==> config.mk <==
export PLATFORM = asap7
export DESIGN_NAME = alt_aeuex_reset_seq
export DESIGN_NICKNAME = d
export VERILOG_FILES = /design/src/rtl/alt_aeuex_reset_seq_pkg.sv /design/src/rtl/alt_aeuex_reset_seq_cnt.sv /design/src/rtl/alt_aeuex_reset_seq.sv
export SDC_FILE = /design/constraint.sdc
export NUM_CORES = 1
export LEC_CHECK = 0
export ABC_AREA = 1
export BUFFER_PORTS_ARGS = -buffer_cell BUFx2_ASAP7_75t_R
export CORE_MARGIN = 1
export CORE_UTILIZATION = 61
export CORNER = TC
export CTS_BUF_LIST = BUFx8_ASAP7_75t_R
export DETAILED_ROUTE_END_ITERATION = 12
export PLACE_DENSITY = 0.82
export SYNTH_ARGS = -nofsm -noshare
export SYNTH_HDL_FRONTEND = slang
export SYNTH_HIERARCHICAL = 1
export SYNTH_MINIMUM_KEEP_SIZE = 0
export SYNTH_SLANG_ARGS = --single-unit
==> constraint.sdc <==
# times in ps, capacitances in fF
create_clock -name clk -period 590 [get_ports clk]
set_input_delay 59 -clock clk [delete_from_list [all_inputs] [get_ports clk]]
set_output_delay 59 -clock clk [all_outputs]
set_load 10 [all_outputs]
==> src/rtl/alt_aeuex_reset_seq_pkg.sv <==
// -----------------------------------------------------------------------------
// alt_aeuex_reset_seq_pkg
// Shared types and helpers for the multi-stage reset sequencer.
//   state_e  : sequencer FSM states
//   RETRY_W  : width of the consecutive-timeout counter
//   clog2max : counter width able to hold the largest of three cycle counts
// -----------------------------------------------------------------------------
package alt_aeuex_reset_seq_pkg;

    typedef enum logic [2:0] {
        IDLE     = 3'd0,
        WAIT_ACK = 3'd1,
        SETTLE   = 3'd2,
        HOLDOFF  = 3'd3,
        RUN      = 3'd4,
        LOCKOUT  = 3'd5
    } state_e;

    localparam int RETRY_W = 4;

    // Width of a counter that must reach (max(a,b,c) - 1); never below 1 bit.
    function automatic int clog2max(input int a, input int b, input int c);
        int m;
        m = a;
        if (b > m) m = b;
        if (c > m) m = c;
        return (m > 1) ? $clog2(m) : 1;
    endfunction

endpackage

==> src/rtl/alt_aeuex_reset_seq_cnt.sv <==
// -----------------------------------------------------------------------------
// alt_aeuex_reset_seq_cnt
// Clear/enable up-counter with a terminal-count flag. One instance serves the
// SETTLE, HOLDOFF and acknowledge-timeout intervals since only one of them is
// ever active at a time; the caller selects the terminal value per state.
// Ports:
//   clk, rst_n : clock, asynchronous active-low reset
//   clr_i      : synchronous clear to zero (wins over en_i)
//   en_i       : count enable
//   term_i     : terminal value compared against the current count
//   tc_o       : high while the count equals term_i
// -----------------------------------------------------------------------------
module alt_aeuex_reset_seq_cnt #(
    parameter int W = 4
) (
    input  logic         clk,
    input  logic         rst_n,
    input  logic         clr_i,
    input  logic         en_i,
    input  logic [W-1:0] term_i,
    output logic         tc_o
);

    logic [W-1:0] cnt_q;

    always_ff @(posedge clk or negedge rst_n) begin
        if (!rst_n) begin
            cnt_q <= '0;
        end else if (clr_i) begin
            cnt_q <= '0;
        end else if (en_i) begin
            cnt_q <= cnt_q + W'(1);
        end
    end

    assign tc_o = (cnt_q == term_i);

endmodule

==> src/rtl/alt_aeuex_reset_seq.sv <==
// -----------------------------------------------------------------------------
// alt_aeuex_reset_seq
// Releases a chain of downstream resets one stage at a time. Each released
// stage must acknowledge on stage_ready before the next is released; loss of
// acknowledge or an acknowledge timeout re-sequences from the failing stage,
// and repeated timeouts lock the sequencer out until ready_in drops.
// Ports:
//   clk         : clock
//   rst_n       : asynchronous active-low reset
//   ready_in    : sequence enable; low returns every stage to reset
//   stage_ready : per-stage acknowledge/lock
//   stage_rst_n : per-stage active-low reset (registered)
//   all_ready   : all stages released and settled (registered)
//   retry_cnt   : consecutive acknowledge-timeout count
//   lockout     : sticky retry-limit flag
// -----------------------------------------------------------------------------
module alt_aeuex_reset_seq
    import alt_aeuex_reset_seq_pkg::*;
#(
    parameter int STAGES         = 3,
    parameter int SETTLE_CYCLES  = 16,
    parameter int HOLDOFF_CYCLES = 64,
    parameter int TIMEOUT_CYCLES = 4096,
    parameter int MAX_RETRY      = 7
) (
    input  logic               clk,
    input  logic               rst_n,
    input  logic               ready_in,
    input  logic [STAGES-1:0]  stage_ready,
    output logic [STAGES-1:0]  stage_rst_n,
    output logic               all_ready,
    output logic [RETRY_W-1:0] retry_cnt,
    output logic               lockout
);

    localparam int CNT_W = clog2max(SETTLE_CYCLES, HOLDOFF_CYCLES, TIMEOUT_CYCLES);
    localparam int K_W   = (STAGES > 1) ? $clog2(STAGES) : 1;

    localparam logic [CNT_W-1:0]   SETTLE_TC  = CNT_W'(SETTLE_CYCLES - 1);
    localparam logic [CNT_W-1:0]   HOLDOFF_TC = CNT_W'(HOLDOFF_CYCLES - 1);
    localparam logic [CNT_W-1:0]   TIMEOUT_TC = CNT_W'(TIMEOUT_CYCLES - 1);
    localparam logic [K_W-1:0]     LAST_K     = K_W'(STAGES - 1);
    localparam logic [RETRY_W-1:0] RETRY_LIM  = RETRY_W'(MAX_RETRY);

    state_e               state_q, state_d;
    logic [K_W-1:0]       k_q, k_d;
    logic [STAGES-1:0]    rst_q, rst_d;
    logic                 all_q, all_d;
    logic [RETRY_W-1:0]   retry_q, retry_d;
    logic [RETRY_W-1:0]   retry_inc;
    logic                 lock_q, lock_d;

    logic                 cnt_clr, cnt_en, cnt_tc;
    logic [CNT_W-1:0]     cnt_term;
    logic                 loss_found;
    logic [K_W-1:0]       loss_j;

    // The same counter times all three intervals; pick its terminal by state.
    always_comb begin
        case (state_q)
            SETTLE:  cnt_term = SETTLE_TC;
            HOLDOFF: cnt_term = HOLDOFF_TC;
            default: cnt_term = TIMEOUT_TC;
        endcase
    end

    alt_aeuex_reset_seq_cnt #(
        .W (CNT_W)
    ) u_cnt (
        .clk    (clk),
        .rst_n  (rst_n),
        .clr_i  (cnt_clr),
        .en_i   (cnt_en),
        .term_i (cnt_term),
        .tc_o   (cnt_tc)
    );

    // Lowest released stage that dropped its acknowledge. In WAIT_ACK the
    // current stage has not acknowledged yet, so only earlier stages count.
    // HOLDOFF, IDLE and LOCKOUT never report a loss.
    always_comb begin
        loss_found = 1'b0;
        loss_j     = '0;
        for (int j = STAGES - 1; j >= 0; j--) begin
            if (!stage_ready[j] &&
                ((state_q == WAIT_ACK && j < int'(k_q)) ||
                 ((state_q == SETTLE || state_q == RUN) && j <= int'(k_q)))) begin
                loss_found = 1'b1;
                loss_j     = K_W'(j);
            end
        end
    end

    assign retry_inc = retry_q + RETRY_W'(1);

    always_comb begin
        state_d = state_q;
        k_d     = k_q;
        rst_d   = rst_q;
        all_d   = all_q;
        retry_d = retry_q;
        lock_d  = lock_q;
        cnt_clr = 1'b0;
        cnt_en  = 1'b0;

        if (!ready_in) begin
            state_d = IDLE;
            k_d     = '0;
            rst_d   = '0;
            all_d   = 1'b0;
            retry_d = '0;
            lock_d  = 1'b0;
            cnt_clr = 1'b1;
        end else if (loss_found) begin
            // A loss is not a timeout: retry_cnt is left alone.
            for (int i = 0; i < STAGES; i++) begin
                if (i >= int'(loss_j)) rst_d[i] = 1'b0;
            end
            all_d   = 1'b0;
            k_d     = loss_j;
            state_d = HOLDOFF;
            cnt_clr = 1'b1;
        end else begin
            case (state_q)
                IDLE: begin
                    rst_d[0] = 1'b1;
                    state_d  = WAIT_ACK;
                    cnt_clr  = 1'b1;
                end
                WAIT_ACK: begin
                    // Acknowledge is tested first so it wins a same-edge timeout.
                    if (stage_ready[k_q]) begin
                        state_d = SETTLE;
                        cnt_clr = 1'b1;
                    end else if (cnt_tc) begin
                        for (int i = 0; i < STAGES; i++) begin
                            if (i >= int'(k_q)) rst_d[i] = 1'b0;
                        end
                        retry_d = retry_inc;
                        if (retry_inc == RETRY_LIM) begin
                            state_d = LOCKOUT;
                            lock_d  = 1'b1;
                        end else begin
                            state_d = HOLDOFF;
                        end
                        cnt_clr = 1'b1;
                    end else begin
                        cnt_en = 1'b1;
                    end
                end
                SETTLE: begin
                    if (cnt_tc) begin
                        if (k_q == LAST_K) begin
                            state_d = RUN;
                            all_d   = 1'b1;
                            retry_d = '0;
                        end else begin
                            for (int i = 0; i < STAGES; i++) begin
                                if (i == int'(k_q) + 1) rst_d[i] = 1'b1;
                            end
                            k_d     = k_q + K_W'(1);
                            state_d = WAIT_ACK;
                        end
                        cnt_clr = 1'b1;
                    end else begin
                        cnt_en = 1'b1;
                    end
                end
                HOLDOFF: begin
                    if (cnt_tc) begin
                        rst_d[k_q] = 1'b1;
                        state_d    = WAIT_ACK;
                        cnt_clr    = 1'b1;
                    end else begin
                        cnt_en = 1'b1;
                    end
                end
                RUN, LOCKOUT: begin
                    cnt_clr = 1'b1;
                end
                default: begin
                    state_d = IDLE;
                    cnt_clr = 1'b1;
                end
            endcase
        end
    end

    always_ff @(posedge clk or negedge rst_n) begin
        if (!rst_n) begin
            state_q <= IDLE;
            k_q     <= '0;
            rst_q   <= '0;
            all_q   <= 1'b0;
            retry_q <= '0;
            lock_q  <= 1'b0;
        end else begin
            state_q <= state_d;
            k_q     <= k_d;
            rst_q   <= rst_d;
            all_q   <= all_d;
            retry_q <= retry_d;
            lock_q  <= lock_d;
        end
    end

    assign stage_rst_n = rst_q;
    assign all_ready   = all_q;
    assign retry_cnt   = retry_q;
    assign lockout     = lock_q;

endmodule

==> metrics.yaml, run 1 <==
synth:
  syn_inst: 279
  ys_ff_latch: 26
  dominantRegCellSynth: "DFFASRHQNx1"
  syn-mean-instance-area_um2: 0.130
  ys_async_sr_fraction_pct: 100
  synth_area_leaders: "DFFASRHQNx1 (27%), NOR2x1 (7.7%), OAI21x1 (7.7%), NAND2x1 (7.2%), AOI21x1 (6.4%)"
  yosysWarningCount: 33
  synthTopCellsByCount: "INVx1 (32), NOR2x1 (32), NAND2x1 (30), DFFASRHQNx1 (26), OAI21x1 (24)"
  synthesis.area_um2: 36.3
  yosysTopAreaCell: "DFFASRHQNx1"
  yosysSeqAreaShare_pct: 27.1
  synth.lib_cells_used.distinct: 36
  synth_top_area_share_pct: 27.1
route:
  final_antenna_net_count: 0
  drt-wirelength-per-cell_um: 1.64
  post_drt_via_cell_ratio: 6.50
  finalWirelength_um: 622
  detailedRoute.firstPassIterationCount: 3
  vias_after_detailed_routing: 2465
  drc: 0
  drt_iter0_drc: 31
cts:
  path_clk_slew_ps: 19
  cts_setup_buffers: 0
  clock_sinks: 26
  tritoncts_clock_tree: "done"
  htree_num_levels: 1
  ctsHoldBuffers: 0
  worstSkewPairLatency_ps: 47
  cts_buffer_count: 3
  total_of_cells_resized_after_clock_tree_synthesis: 0
  clk_path_buf_depth: 2
  clock-root-buffer: "BUFx8"
sta:
  maxClockFrequency_ghz: 2.04
  grt_setup_unrepaired: "no"
  final.setup_skew_ps: 3.05
  final_hold_viol_count: 0
  timing_max_transition_violations_final: 0
  fin_crit_sh_pct: 83.0
  fin_hold_ws_ps: 27.3
  setup_tns_ps: 0
  setup_viol: 0
  worst_case_headroom_to_the_max_slew_limit_pct: 64.9
  period_minus_slack_ps: 490
  worst-slew-pin-transition_ps: 112
placed_design:
  buffer_ports.inserted: 14
  finalWeightedCongestion: 0.579
  place_area_um2: 39.5
  dp.final_hpwl_um: 503
layout:
  layout-area-overhead-vs-synth_pct: 10.4
  fillers: 319
  antenna_cells: 0
  num-nets-final: 330
  fin_area_um2: 40.1
  final_util_pct: 69.1
  layout-drive-gt1-share_pct: 22.9
setup_path:
  cp_slowest_cell: "DFFASRHQNx1"
  required_ps: 620
  worst_setup_path_end_kind: "register"
  worstSetupStartpointType: "register"
  worst_stage_delay_on_the_critical_path_ps: 81
  crit_buf_inv: 2
  worst_path_dominant_cell_family: "simple AND/OR/NAND/NOR gates"
  worstSetupPathType: "reg2reg"
  critPathMaxFanout: 9
  critical_path.cell_chain: "INVx8 -> NAND3x1 -> XNOR2x2 -> OR4x1 -> NOR3x1 -> NOR2x1 -> NAND3x2 -> INVx6 -> OAI21x1 -> NOR2x2 -> NAND3x1 -> OAI21x1 -> NOR2x2"
  worst-endpoint-arrival_ps: 520
floorplan:
  floorplan.die.height_um: 9.71
  die_x_um: 9.71
  core_region_area_um2: 58.0
  floorplan.initialDensity_pct: 62.6
  top_level_ports: 15
  die-area_um2: 94.4
  row_count: 28
grt:
  wire_length_of_the_first_global_routing_pass_um: 1030
  track_usage_pct: 8.17
  first_global_vias: 2326
  grt.overflow.total: 0
  pin_count_of_the_biggest_net_entering_global_routing: 27
run_status:
  run_status: "finished clean"
power_and_ir_drop:
  worst_ir_drop_vdd_mv: 2.11
  total_leakage_power_nw: 27.9
  finalPower_w: 0.000290
  power-per-cell-area_nw_per_um2: 7240
hold_path:
  hold_path.class: "in2async"
job:
  max_cap_viol_count: 0
flip-flops by register name, summed over array words and instances, names as in the netlist:
signal / count
u_cnt/cnt_q: 12
retry_cnt: 4
stage_rst_n: 3
state_q: 3
k_q: 2
all_ready: 1
lockout: 1
final cells by class:
class,count,area (um2),area share [%]
multi-input combinational,202,23.1,57.6
sequential,26,9.86,24.6
inverter,42,2.22,5.53
tap,56,1.63,4.07
tie,32,1.40,3.49
timing repair buffer,17,1.28,3.20
clock buffer,3,0.525,1.31
clock inverter,1,0.0729,0.182
placed cells by master (no fill, tap or decap), types with 8 or more instances in the layout:
master       netlist  layout
TIEHIx1            2      32
INVx1             32      32
AOI21x1           20      20
AO21x1            10      10
AND2x2             8       8
NOR2x1            32      32
NOR3x1             8       8
DFFASRHQNx1       26      26
NAND3x1           11      11
OAI21x1           24      24
NAND2x1           30      30
BUFx2              0      14
cell families (layout without fill, tap and decap cells):
family | after synthesis | in the layout | share of synthesized area, %
flip-flops | 26 | 26 | 27.1
AND/OR/NAND/NOR | 123 | 123 | 37.1
AO/OA/AOI/OAI | 67 | 67 | 21.2
XOR/XNOR | 12 | 12 | 5.30
other | 2 | 32 | 0.241
buffers and inverters | 49 | 63 | 9.00
path summary, 6_finish.rpt:
kind / from / endpoint / slack, ps / cells after the start
max: state_q[1] / u_cnt/cnt_q[11] / 100 / 13
min: rst_n / u_cnt/cnt_q[2] / 27 / 1
max reg2reg: state_q[1] / u_cnt/cnt_q[11] / 100 / 13
min reg2reg: lockout / lockout / 59 / 1
max in group asynchronous: rst_n / stage_rst_n[2] / 537 / 1
min in group clk: lockout / lockout / 59 / 1
layer usage:
metal  routed length [um]  part of all wire [%]  global-route usage (%)
M7                      0                     0                       0
M6                      0                     0                       0
M5                     11                   1.8                    1.58
M4                     57                   9.2                    1.43
M3                    310                    50                    16.4
M2                    244                    39                    20.1
where the power goes:
group          internal (W)  switching (W)
Combinational     0.0000628       0.000133
Sequential        0.0000467      0.0000121
Clock             0.0000181      0.0000171
through the flow:
step	std cells	setup slack (ps)
final	379	100
after floorplan	309	145
after detailed placement	375	105
after CTS	379	104
after global placement	375	115
after global routing	379	86.6
(Power assumes the default switching activity.)
==> inputs of run 2 (changes only) <==
==> constraint.sdc (replaced) <==
# times in ps, capacitances in fF
create_clock -name clk -period 460 [get_ports clk]
set_input_delay 46 -clock clk [delete_from_list [all_inputs] [get_ports clk]]
set_output_delay 46 -clock clk [all_outputs]
set_load 10 [all_outputs]
==> run 2 against run 1 <==
  * Maximum frequency grew 9.7%
  * Sequential power is 21% higher
  * Clock power increased by 30%
  * Power increased by 35%
  * Cell area up 3.7%
  * Global-route usage increased by 0.68 points
  * Via count is 4.8% higher
  * Sequential share of layout area decreased by 0.88 points
  * Largest cell class unchanged
==> metrics.yaml, run 2 (synthesis gave the netlist of run 1 again) <==
cts:
  total_of_cells_resized_after_clock_tree_synthesis: 0
  worstSkewPairLatency_ps: 48
  htree_num_levels: 1
  cts_buffer_count: 3
  clock-root-buffer: "BUFx8"
  path_clk_slew_ps: 20
  clock_sinks: 26
  ctsHoldBuffers: 0
  clk_path_buf_depth: 2
  cts_setup_buffers: 0
  tritoncts_clock_tree: "done"
sta:
  final.setup_skew_ps: 3.28
  maxClockFrequency_ghz: 2.24
  final_hold_viol_count: 0
  timing_max_transition_violations_final: 0
  worst_case_headroom_to_the_max_slew_limit_pct: 62.6
  worst-slew-pin-transition_ps: 120
  period_minus_slack_ps: 446
  fin_hold_ws_ps: 14.3
  fin_crit_sh_pct: 97.0
  setup_viol: 0
power_and_ir_drop:
  power.share.switching_pct: 54.6
  total_leakage_power_nw: 30.5
  clock_power_share_pct: 11.7
  worst_ir_drop_vdd_mv: 2.37
  share_seq_of_total_power_pct: 18.1
  power_frac_comb_pct: 70.2
  power-per-cell-area_nw_per_um2: 9440
  p_int_w: 0.000178
  p_sw_w: 0.000214
floorplan:
  top_level_ports: 15
  core_region_area_um2: 58.0
  die_x_um: 9.71
  die-area_um2: 94.4
  floorplan.die.height_um: 9.71
  row_count: 28
  floorplan.initialDensity_pct: 62.6
layout:
  final_cell_mix: "INVx1 (32), NOR2x1 (32), TIEHIx1 (32)"
  most_flop_heavy_register: "u_cnt/cnt_q"
  area.sequential_um2: 9.86
  fillers: 299
  largest_register_ffs: 12
  num-nets-final: 347
  layout-drive-gt1-share_pct: 26.5
  layout-area-overhead-vs-synth_pct: 14.5
  antenna_cells: 0
  multi_input_area_um2: 23.2
  final_util_pct: 71.7
setup_path:
  setup_slack_of_the_worst_register_to_register_path_ps: 14
  worst_path_dominant_cell_family: "simple AND/OR/NAND/NOR gates"
  critPathMaxFanout: 7
  worstSetupPathType: "reg2reg"
  critical_path.cell_chain: "INVx8 -> NAND3x1 -> XNOR2x2 -> OR4x1 -> NOR3x1 -> NOR2x1 -> NAND3x2 -> INVx6 -> OAI21x1 -> NOR2x2 -> NAND3x1 -> OAI21x1 -> NOR2x2"
  crit_buf_inv: 2
  worstSetupStartpointType: "register"
  worst-endpoint-arrival_ps: 478
  worst_setup_path_end_kind: "register"
  cp_slowest_cell: "DFFASRHQNx1"
  required_ps: 491
  worst_stage_delay_on_the_critical_path_ps: 82
grt:
  wire_length_of_the_first_global_routing_pass_um: 1100
  track_usage_pct: 8.85
  grt.overflow.total: 0
  pin_count_of_the_biggest_net_entering_global_routing: 27
  first_global_vias: 2389
placed_design:
  finalWeightedCongestion: 0.548
  buffer_ports.inserted: 14
  dp.final_hpwl_um: 542
route:
  finalWirelength_um: 679
  drt-wirelength-per-cell_um: 1.71
  post_drt_via_cell_ratio: 6.52
  detailedRoute.firstPassIterationCount: 4
  drc: 0
  final_antenna_net_count: 0
  drt_iter0_drc: 45
  vias_after_detailed_routing: 2583
run_status:
  run_status: "finished clean"
hold_path:
  hold_path.class: "in2async"
job:
  max_cap_viol_count: 0
-- run 2: cell types whose count changed in the layout (fill, tap and decap cells not counted), sizes merged --
cell   before  now
NAND2      37   38
BUF        20   36
-- run 2: worst paths after layout --
path | from | endpoint | cells after the start
min | rst_n | u_cnt/cnt_q[0] | 1
max | state_q[1] | u_cnt/cnt_q[11] | 13
max reg2reg | state_q[1] | u_cnt/cnt_q[11] | 13
min reg2reg | lockout | lockout | 1
max in group asynchronous | rst_n | all_ready | 1
min in group clk | ready_in | lockout | 3
-- run 2: cell type report --
class	count	area share [%]
flip-flops and latches	26	23.7
clock inverters	1	0.175
clock buffers	3	1.26
tie cells	32	3.37
inverters	42	5.33
repair buffers	33	6.45
multi-input cells	203	55.8
well taps	56	3.93
-- run 2: power groups by stage --
stage / Sequential (W) / Combinational, W / Clock (W)
after detailed placement: 0.0000723 / 0.000265 / 0
after global placement: 0.0000720 / 0.000262 / 0
after global routing: 0.0000716 / 0.000286 / 0.0000479
final: 0.0000710 / 0.000276 / 0.0000459
after CTS: 0.0000711 / 0.000266 / 0.0000462
after floorplan: 0.0000686 / 0.000241 / 0
-- run 2: metrics by stage --
step	TNS (ps)	setup WS [ps]	instances	power (W)	instance area, um2
5_1_grt	-0.957	-0.957	396	0.000406	41.6
2_1_floorplan	0	14.6	309	0.000310	37.6
4_1_cts	0	1.69	388	0.000383	40.9
3_5_place_dp	0	3.01	384	0.000337	40.3
6_report	0	13.6	396	0.000393	41.6
3_3_place_gp	0	15.4	384	0.000334	40.3
-- run 2: layer usage --
metal	global-route usage [%]	vias up	share of wire, %	wire length [um]
M2	22.0	1397	37	250
M1	-	991	-	-
M7	0	-	0	0
M4	1.60	20	11	76
M5	2.11	0	2.2	15
M3	17.2	175	50	337
M6	0	0	0	0
==> inputs of run 3 (changes only) <==
--- a/config.mk
+++ b/config.mk
@@ -8,11 +8,11 @@
 export ABC_AREA = 1
 export BUFFER_PORTS_ARGS = -buffer_cell BUFx2_ASAP7_75t_R
 export CORE_MARGIN = 1
-export CORE_UTILIZATION = 61
+export CORE_UTILIZATION = 57
 export CORNER = TC
 export CTS_BUF_LIST = BUFx8_ASAP7_75t_R
 export DETAILED_ROUTE_END_ITERATION = 12
-export PLACE_DENSITY = 0.82
+export PLACE_DENSITY = 0.8
 export SYNTH_ARGS = -nofsm -noshare
 export SYNTH_HDL_FRONTEND = slang
 export SYNTH_HIERARCHICAL = 1
==> constraint.sdc (replaced) <==
# times in ps, capacitances in fF
create_clock -name clk -period 410 [get_ports clk]
set_input_delay 41 -clock clk [delete_from_list [all_inputs] [get_ports clk]]
set_output_delay 41 -clock clk [all_outputs]
set_load 10 [all_outputs]
==> run 3 against run 2 <==
  * The run now ends with setup timing unresolved
  * Sequential share of layout area is 1.1 points lower
  * Global-route usage is 0.15 points lower
  * Sequential cell count stayed put
  * Count of clock-buffer cells in the layout stayed put
  * Die area is 5.6% higher
  * Setup slack worse by 22 ps
  * Register-to-register slack worse by 22 ps
  * Critical endpoint unchanged
  * Largest power group unchanged
==> metrics.yaml, run 3 (synthesis gave the netlist of run 1 again) <==
sta:
  maxClockFrequency_ghz: 2.39
  final.setup_skew_ps: 2.52
  fin_crit_sh_pct: 102
  worst-slew-pin-transition_ps: 121
  setup_viol: 5
  final_hold_viol_count: 0
  grt_setup_unrepaired: "yes"
  worst_case_headroom_to_the_max_slew_limit_pct: 62.1
  postLayoutSetupSlackWorst_ps: -8.26
  timing_max_transition_violations_final: 0
  period_minus_slack_ps: 418
layout:
  final_cell_mix: "BUFx3 (35), TIEHIx1 (32), NOR2x1 (31)"
  most_common_cell_after_layout_fill_and_taps_aside: "BUFx3"
  antenna_cells: 0
  final_util_pct: 70.1
  most_flop_heavy_register: "u_cnt/cnt_q"
  layout-area-overhead-vs-synth_pct: 20.0
  final_cell_count_no_fill: 415
  largest_register_ffs: 12
  num-nets-final: 364
  fin_area_um2: 43.6
  layout-drive-gt1-share_pct: 31.7
  fillers: 313
grt:
  first_global_vias: 2383
  pin_count_of_the_biggest_net_entering_global_routing: 27
  grt.overflow.total: 0
  wire_length_of_the_first_global_routing_pass_um: 1110
  track_usage_pct: 8.70
placed_design:
  finalWeightedCongestion: 0.579
  buffer_ports.inserted: 14
  dp.cells: 405
  dp.final_hpwl_um: 549
  place_area_um2: 42.1
setup_path:
  worstSetupStartpointType: "register"
  worst_stage_delay_on_the_critical_path_ps: 82
  worst-endpoint-arrival_ps: 449
  critical_path.cell_chain: "INVx8 -> NAND2x2 -> XNOR2x2 -> OR4x1 -> NOR3x1 -> NOR2x1 -> NAND3x2 -> INVx6 -> OAI21x1 -> NOR2x2 -> NAND3x2 -> OAI21x1 -> NOR2x2"
  worst_setup_path_end_kind: "register"
  worstSetupPathType: "reg2reg"
  worst_path_dominant_cell_family: "simple AND/OR/NAND/NOR gates"
  cp_slowest_cell: "DFFASRHQNx1"
  critPathMaxFanout: 7
  required_ps: 441
  crit_buf_inv: 2
cts:
  htree_num_levels: 1
  path_clk_slew_ps: 19
  clk_path_buf_depth: 2
  tritoncts_clock_tree: "done"
  clock-root-buffer: "BUFx8"
  worstSkewPairLatency_ps: 48
  clock_sinks: 26
  cts_buffer_count: 3
  ctsHoldBuffers: 0
floorplan:
  core_region_area_um2: 62.2
  floorplan.initialDensity_pct: 58.4
  row_count: 29
  die_x_um: 9.98
  floorplan.die.height_um: 9.98
  die-area_um2: 99.6
  top_level_ports: 15
run_status:
  failed_checks: "setup timing"
  run_status: "finished with violations"
power_and_ir_drop:
  total_leakage_power_nw: 34.2
  power-per-cell-area_nw_per_um2: 10600
  worst_ir_drop_vdd_mv: 3.46
route:
  drc: 0
  vias_after_detailed_routing: 2670
  drt-wirelength-per-cell_um: 1.70
  drt_iter0_drc: 49
  post_drt_via_cell_ratio: 6.43
  finalWirelength_um: 704
  detailedRoute.firstPassIterationCount: 3
  final_antenna_net_count: 0
job:
  max_cap_viol_count: 0
hold_path:
  hold_path.class: "in2async"
## run 3: cell types whose count changed in the layout (fill, tap and decap cells not counted), sizes merged
| cell | change |
|---|---|
| BUF | +18 |
| NAND2 | -1 |
## run 3: area by class of cell
type / instances / area, um2 / share of cell area [%]
sequential: 26 / 9.86 / 22.6
timing repair buffer: 51 / 4.37 / 10.0
clock buffer: 3 / 0.525 / 1.20
inverter: 42 / 2.25 / 5.15
tap: 58 / 1.69 / 3.88
clock inverter: 1 / 0.0729 / 0.167
multi-input combinational: 202 / 23.4 / 53.7
tie: 32 / 1.40 / 3.21
## run 3: path summary, 6_finish.rpt
| path | start | to | slack (ps) | cells after the start |
|---|---|---|---|---|
| worst max-delay path | state_q[1] | u_cnt/cnt_q[11] | -8 | 13 |
| worst min-delay path | rst_n | u_cnt/cnt_q[0] | 9 | 1 |
| worst max register to register | state_q[1] | u_cnt/cnt_q[11] | -8 | 13 |
| worst min register to register | lockout | lockout | 58 | 1 |
| max in group asynchronous | rst_n | retry_cnt[1] | 372 | 1 |
| min in group clk | ready_in | lockout | 50 | 3 |
## run 3: power breakdown
group	switching [W]	internal [W]	total [W]
sequential	0.0000145	0.0000672	0.0000817
clock	0.0000263	0.0000261	0.0000524
combinational	0.000206	0.000123	0.000329
## run 3: what timing repair did
item,4_1_cts,5_1_grt
setup buffers,2,4
resized for setup,0,4
pin swaps,2,13
setup endpoints to repair,2,7
## run 3: worst register-to-register path, stage by stage, from the launching register on
cell	delay, ps
DFFASRHQNx1	82
INVx8	16
NAND2x2	24
XNOR2x2	41
OR4x1	39
NOR3x1	20
NOR2x1	24
NAND3x2	34
INVx6	11
OAI21x1	31
NOR2x2	27
NAND3x2	26
OAI21x1	17
NOR2x2	11
## run 3: routing by layer
layer | wire [um] | vias to the layer above | global-route usage [%] | share of wire [%]
M3 | 354 | 149 | 17.8 | 50
M4 | 64 | 11 | 1.52 | 9.1
M6 | 0 | 0 | 0 | 0
M7 | 0 | - | 0 | 0
M5 | 10 | 0 | 1.63 | 1.4
M1 | - | 1022 | - | -
M2 | 274 | 1488 | 21.1 | 39
## run 3: through the flow
stage / hold WS (ps) / worst slack [ps] / power, W / setup TNS, ps
2_1_floorplan: 19.8 / -13.2 / 0.000350 / -64.5
3_3_place_gp: 59.7 / 5.73 / 0.000402 / 0
3_5_place_dp: 58.6 / -1.51 / 0.000405 / -2.67
4_1_cts: 11.5 / 0.301 / 0.000458 / 0
5_1_grt: 12.1 / -17.5 / 0.000478 / -102
6_report: 8.51 / -8.26 / 0.000463 / -25.2
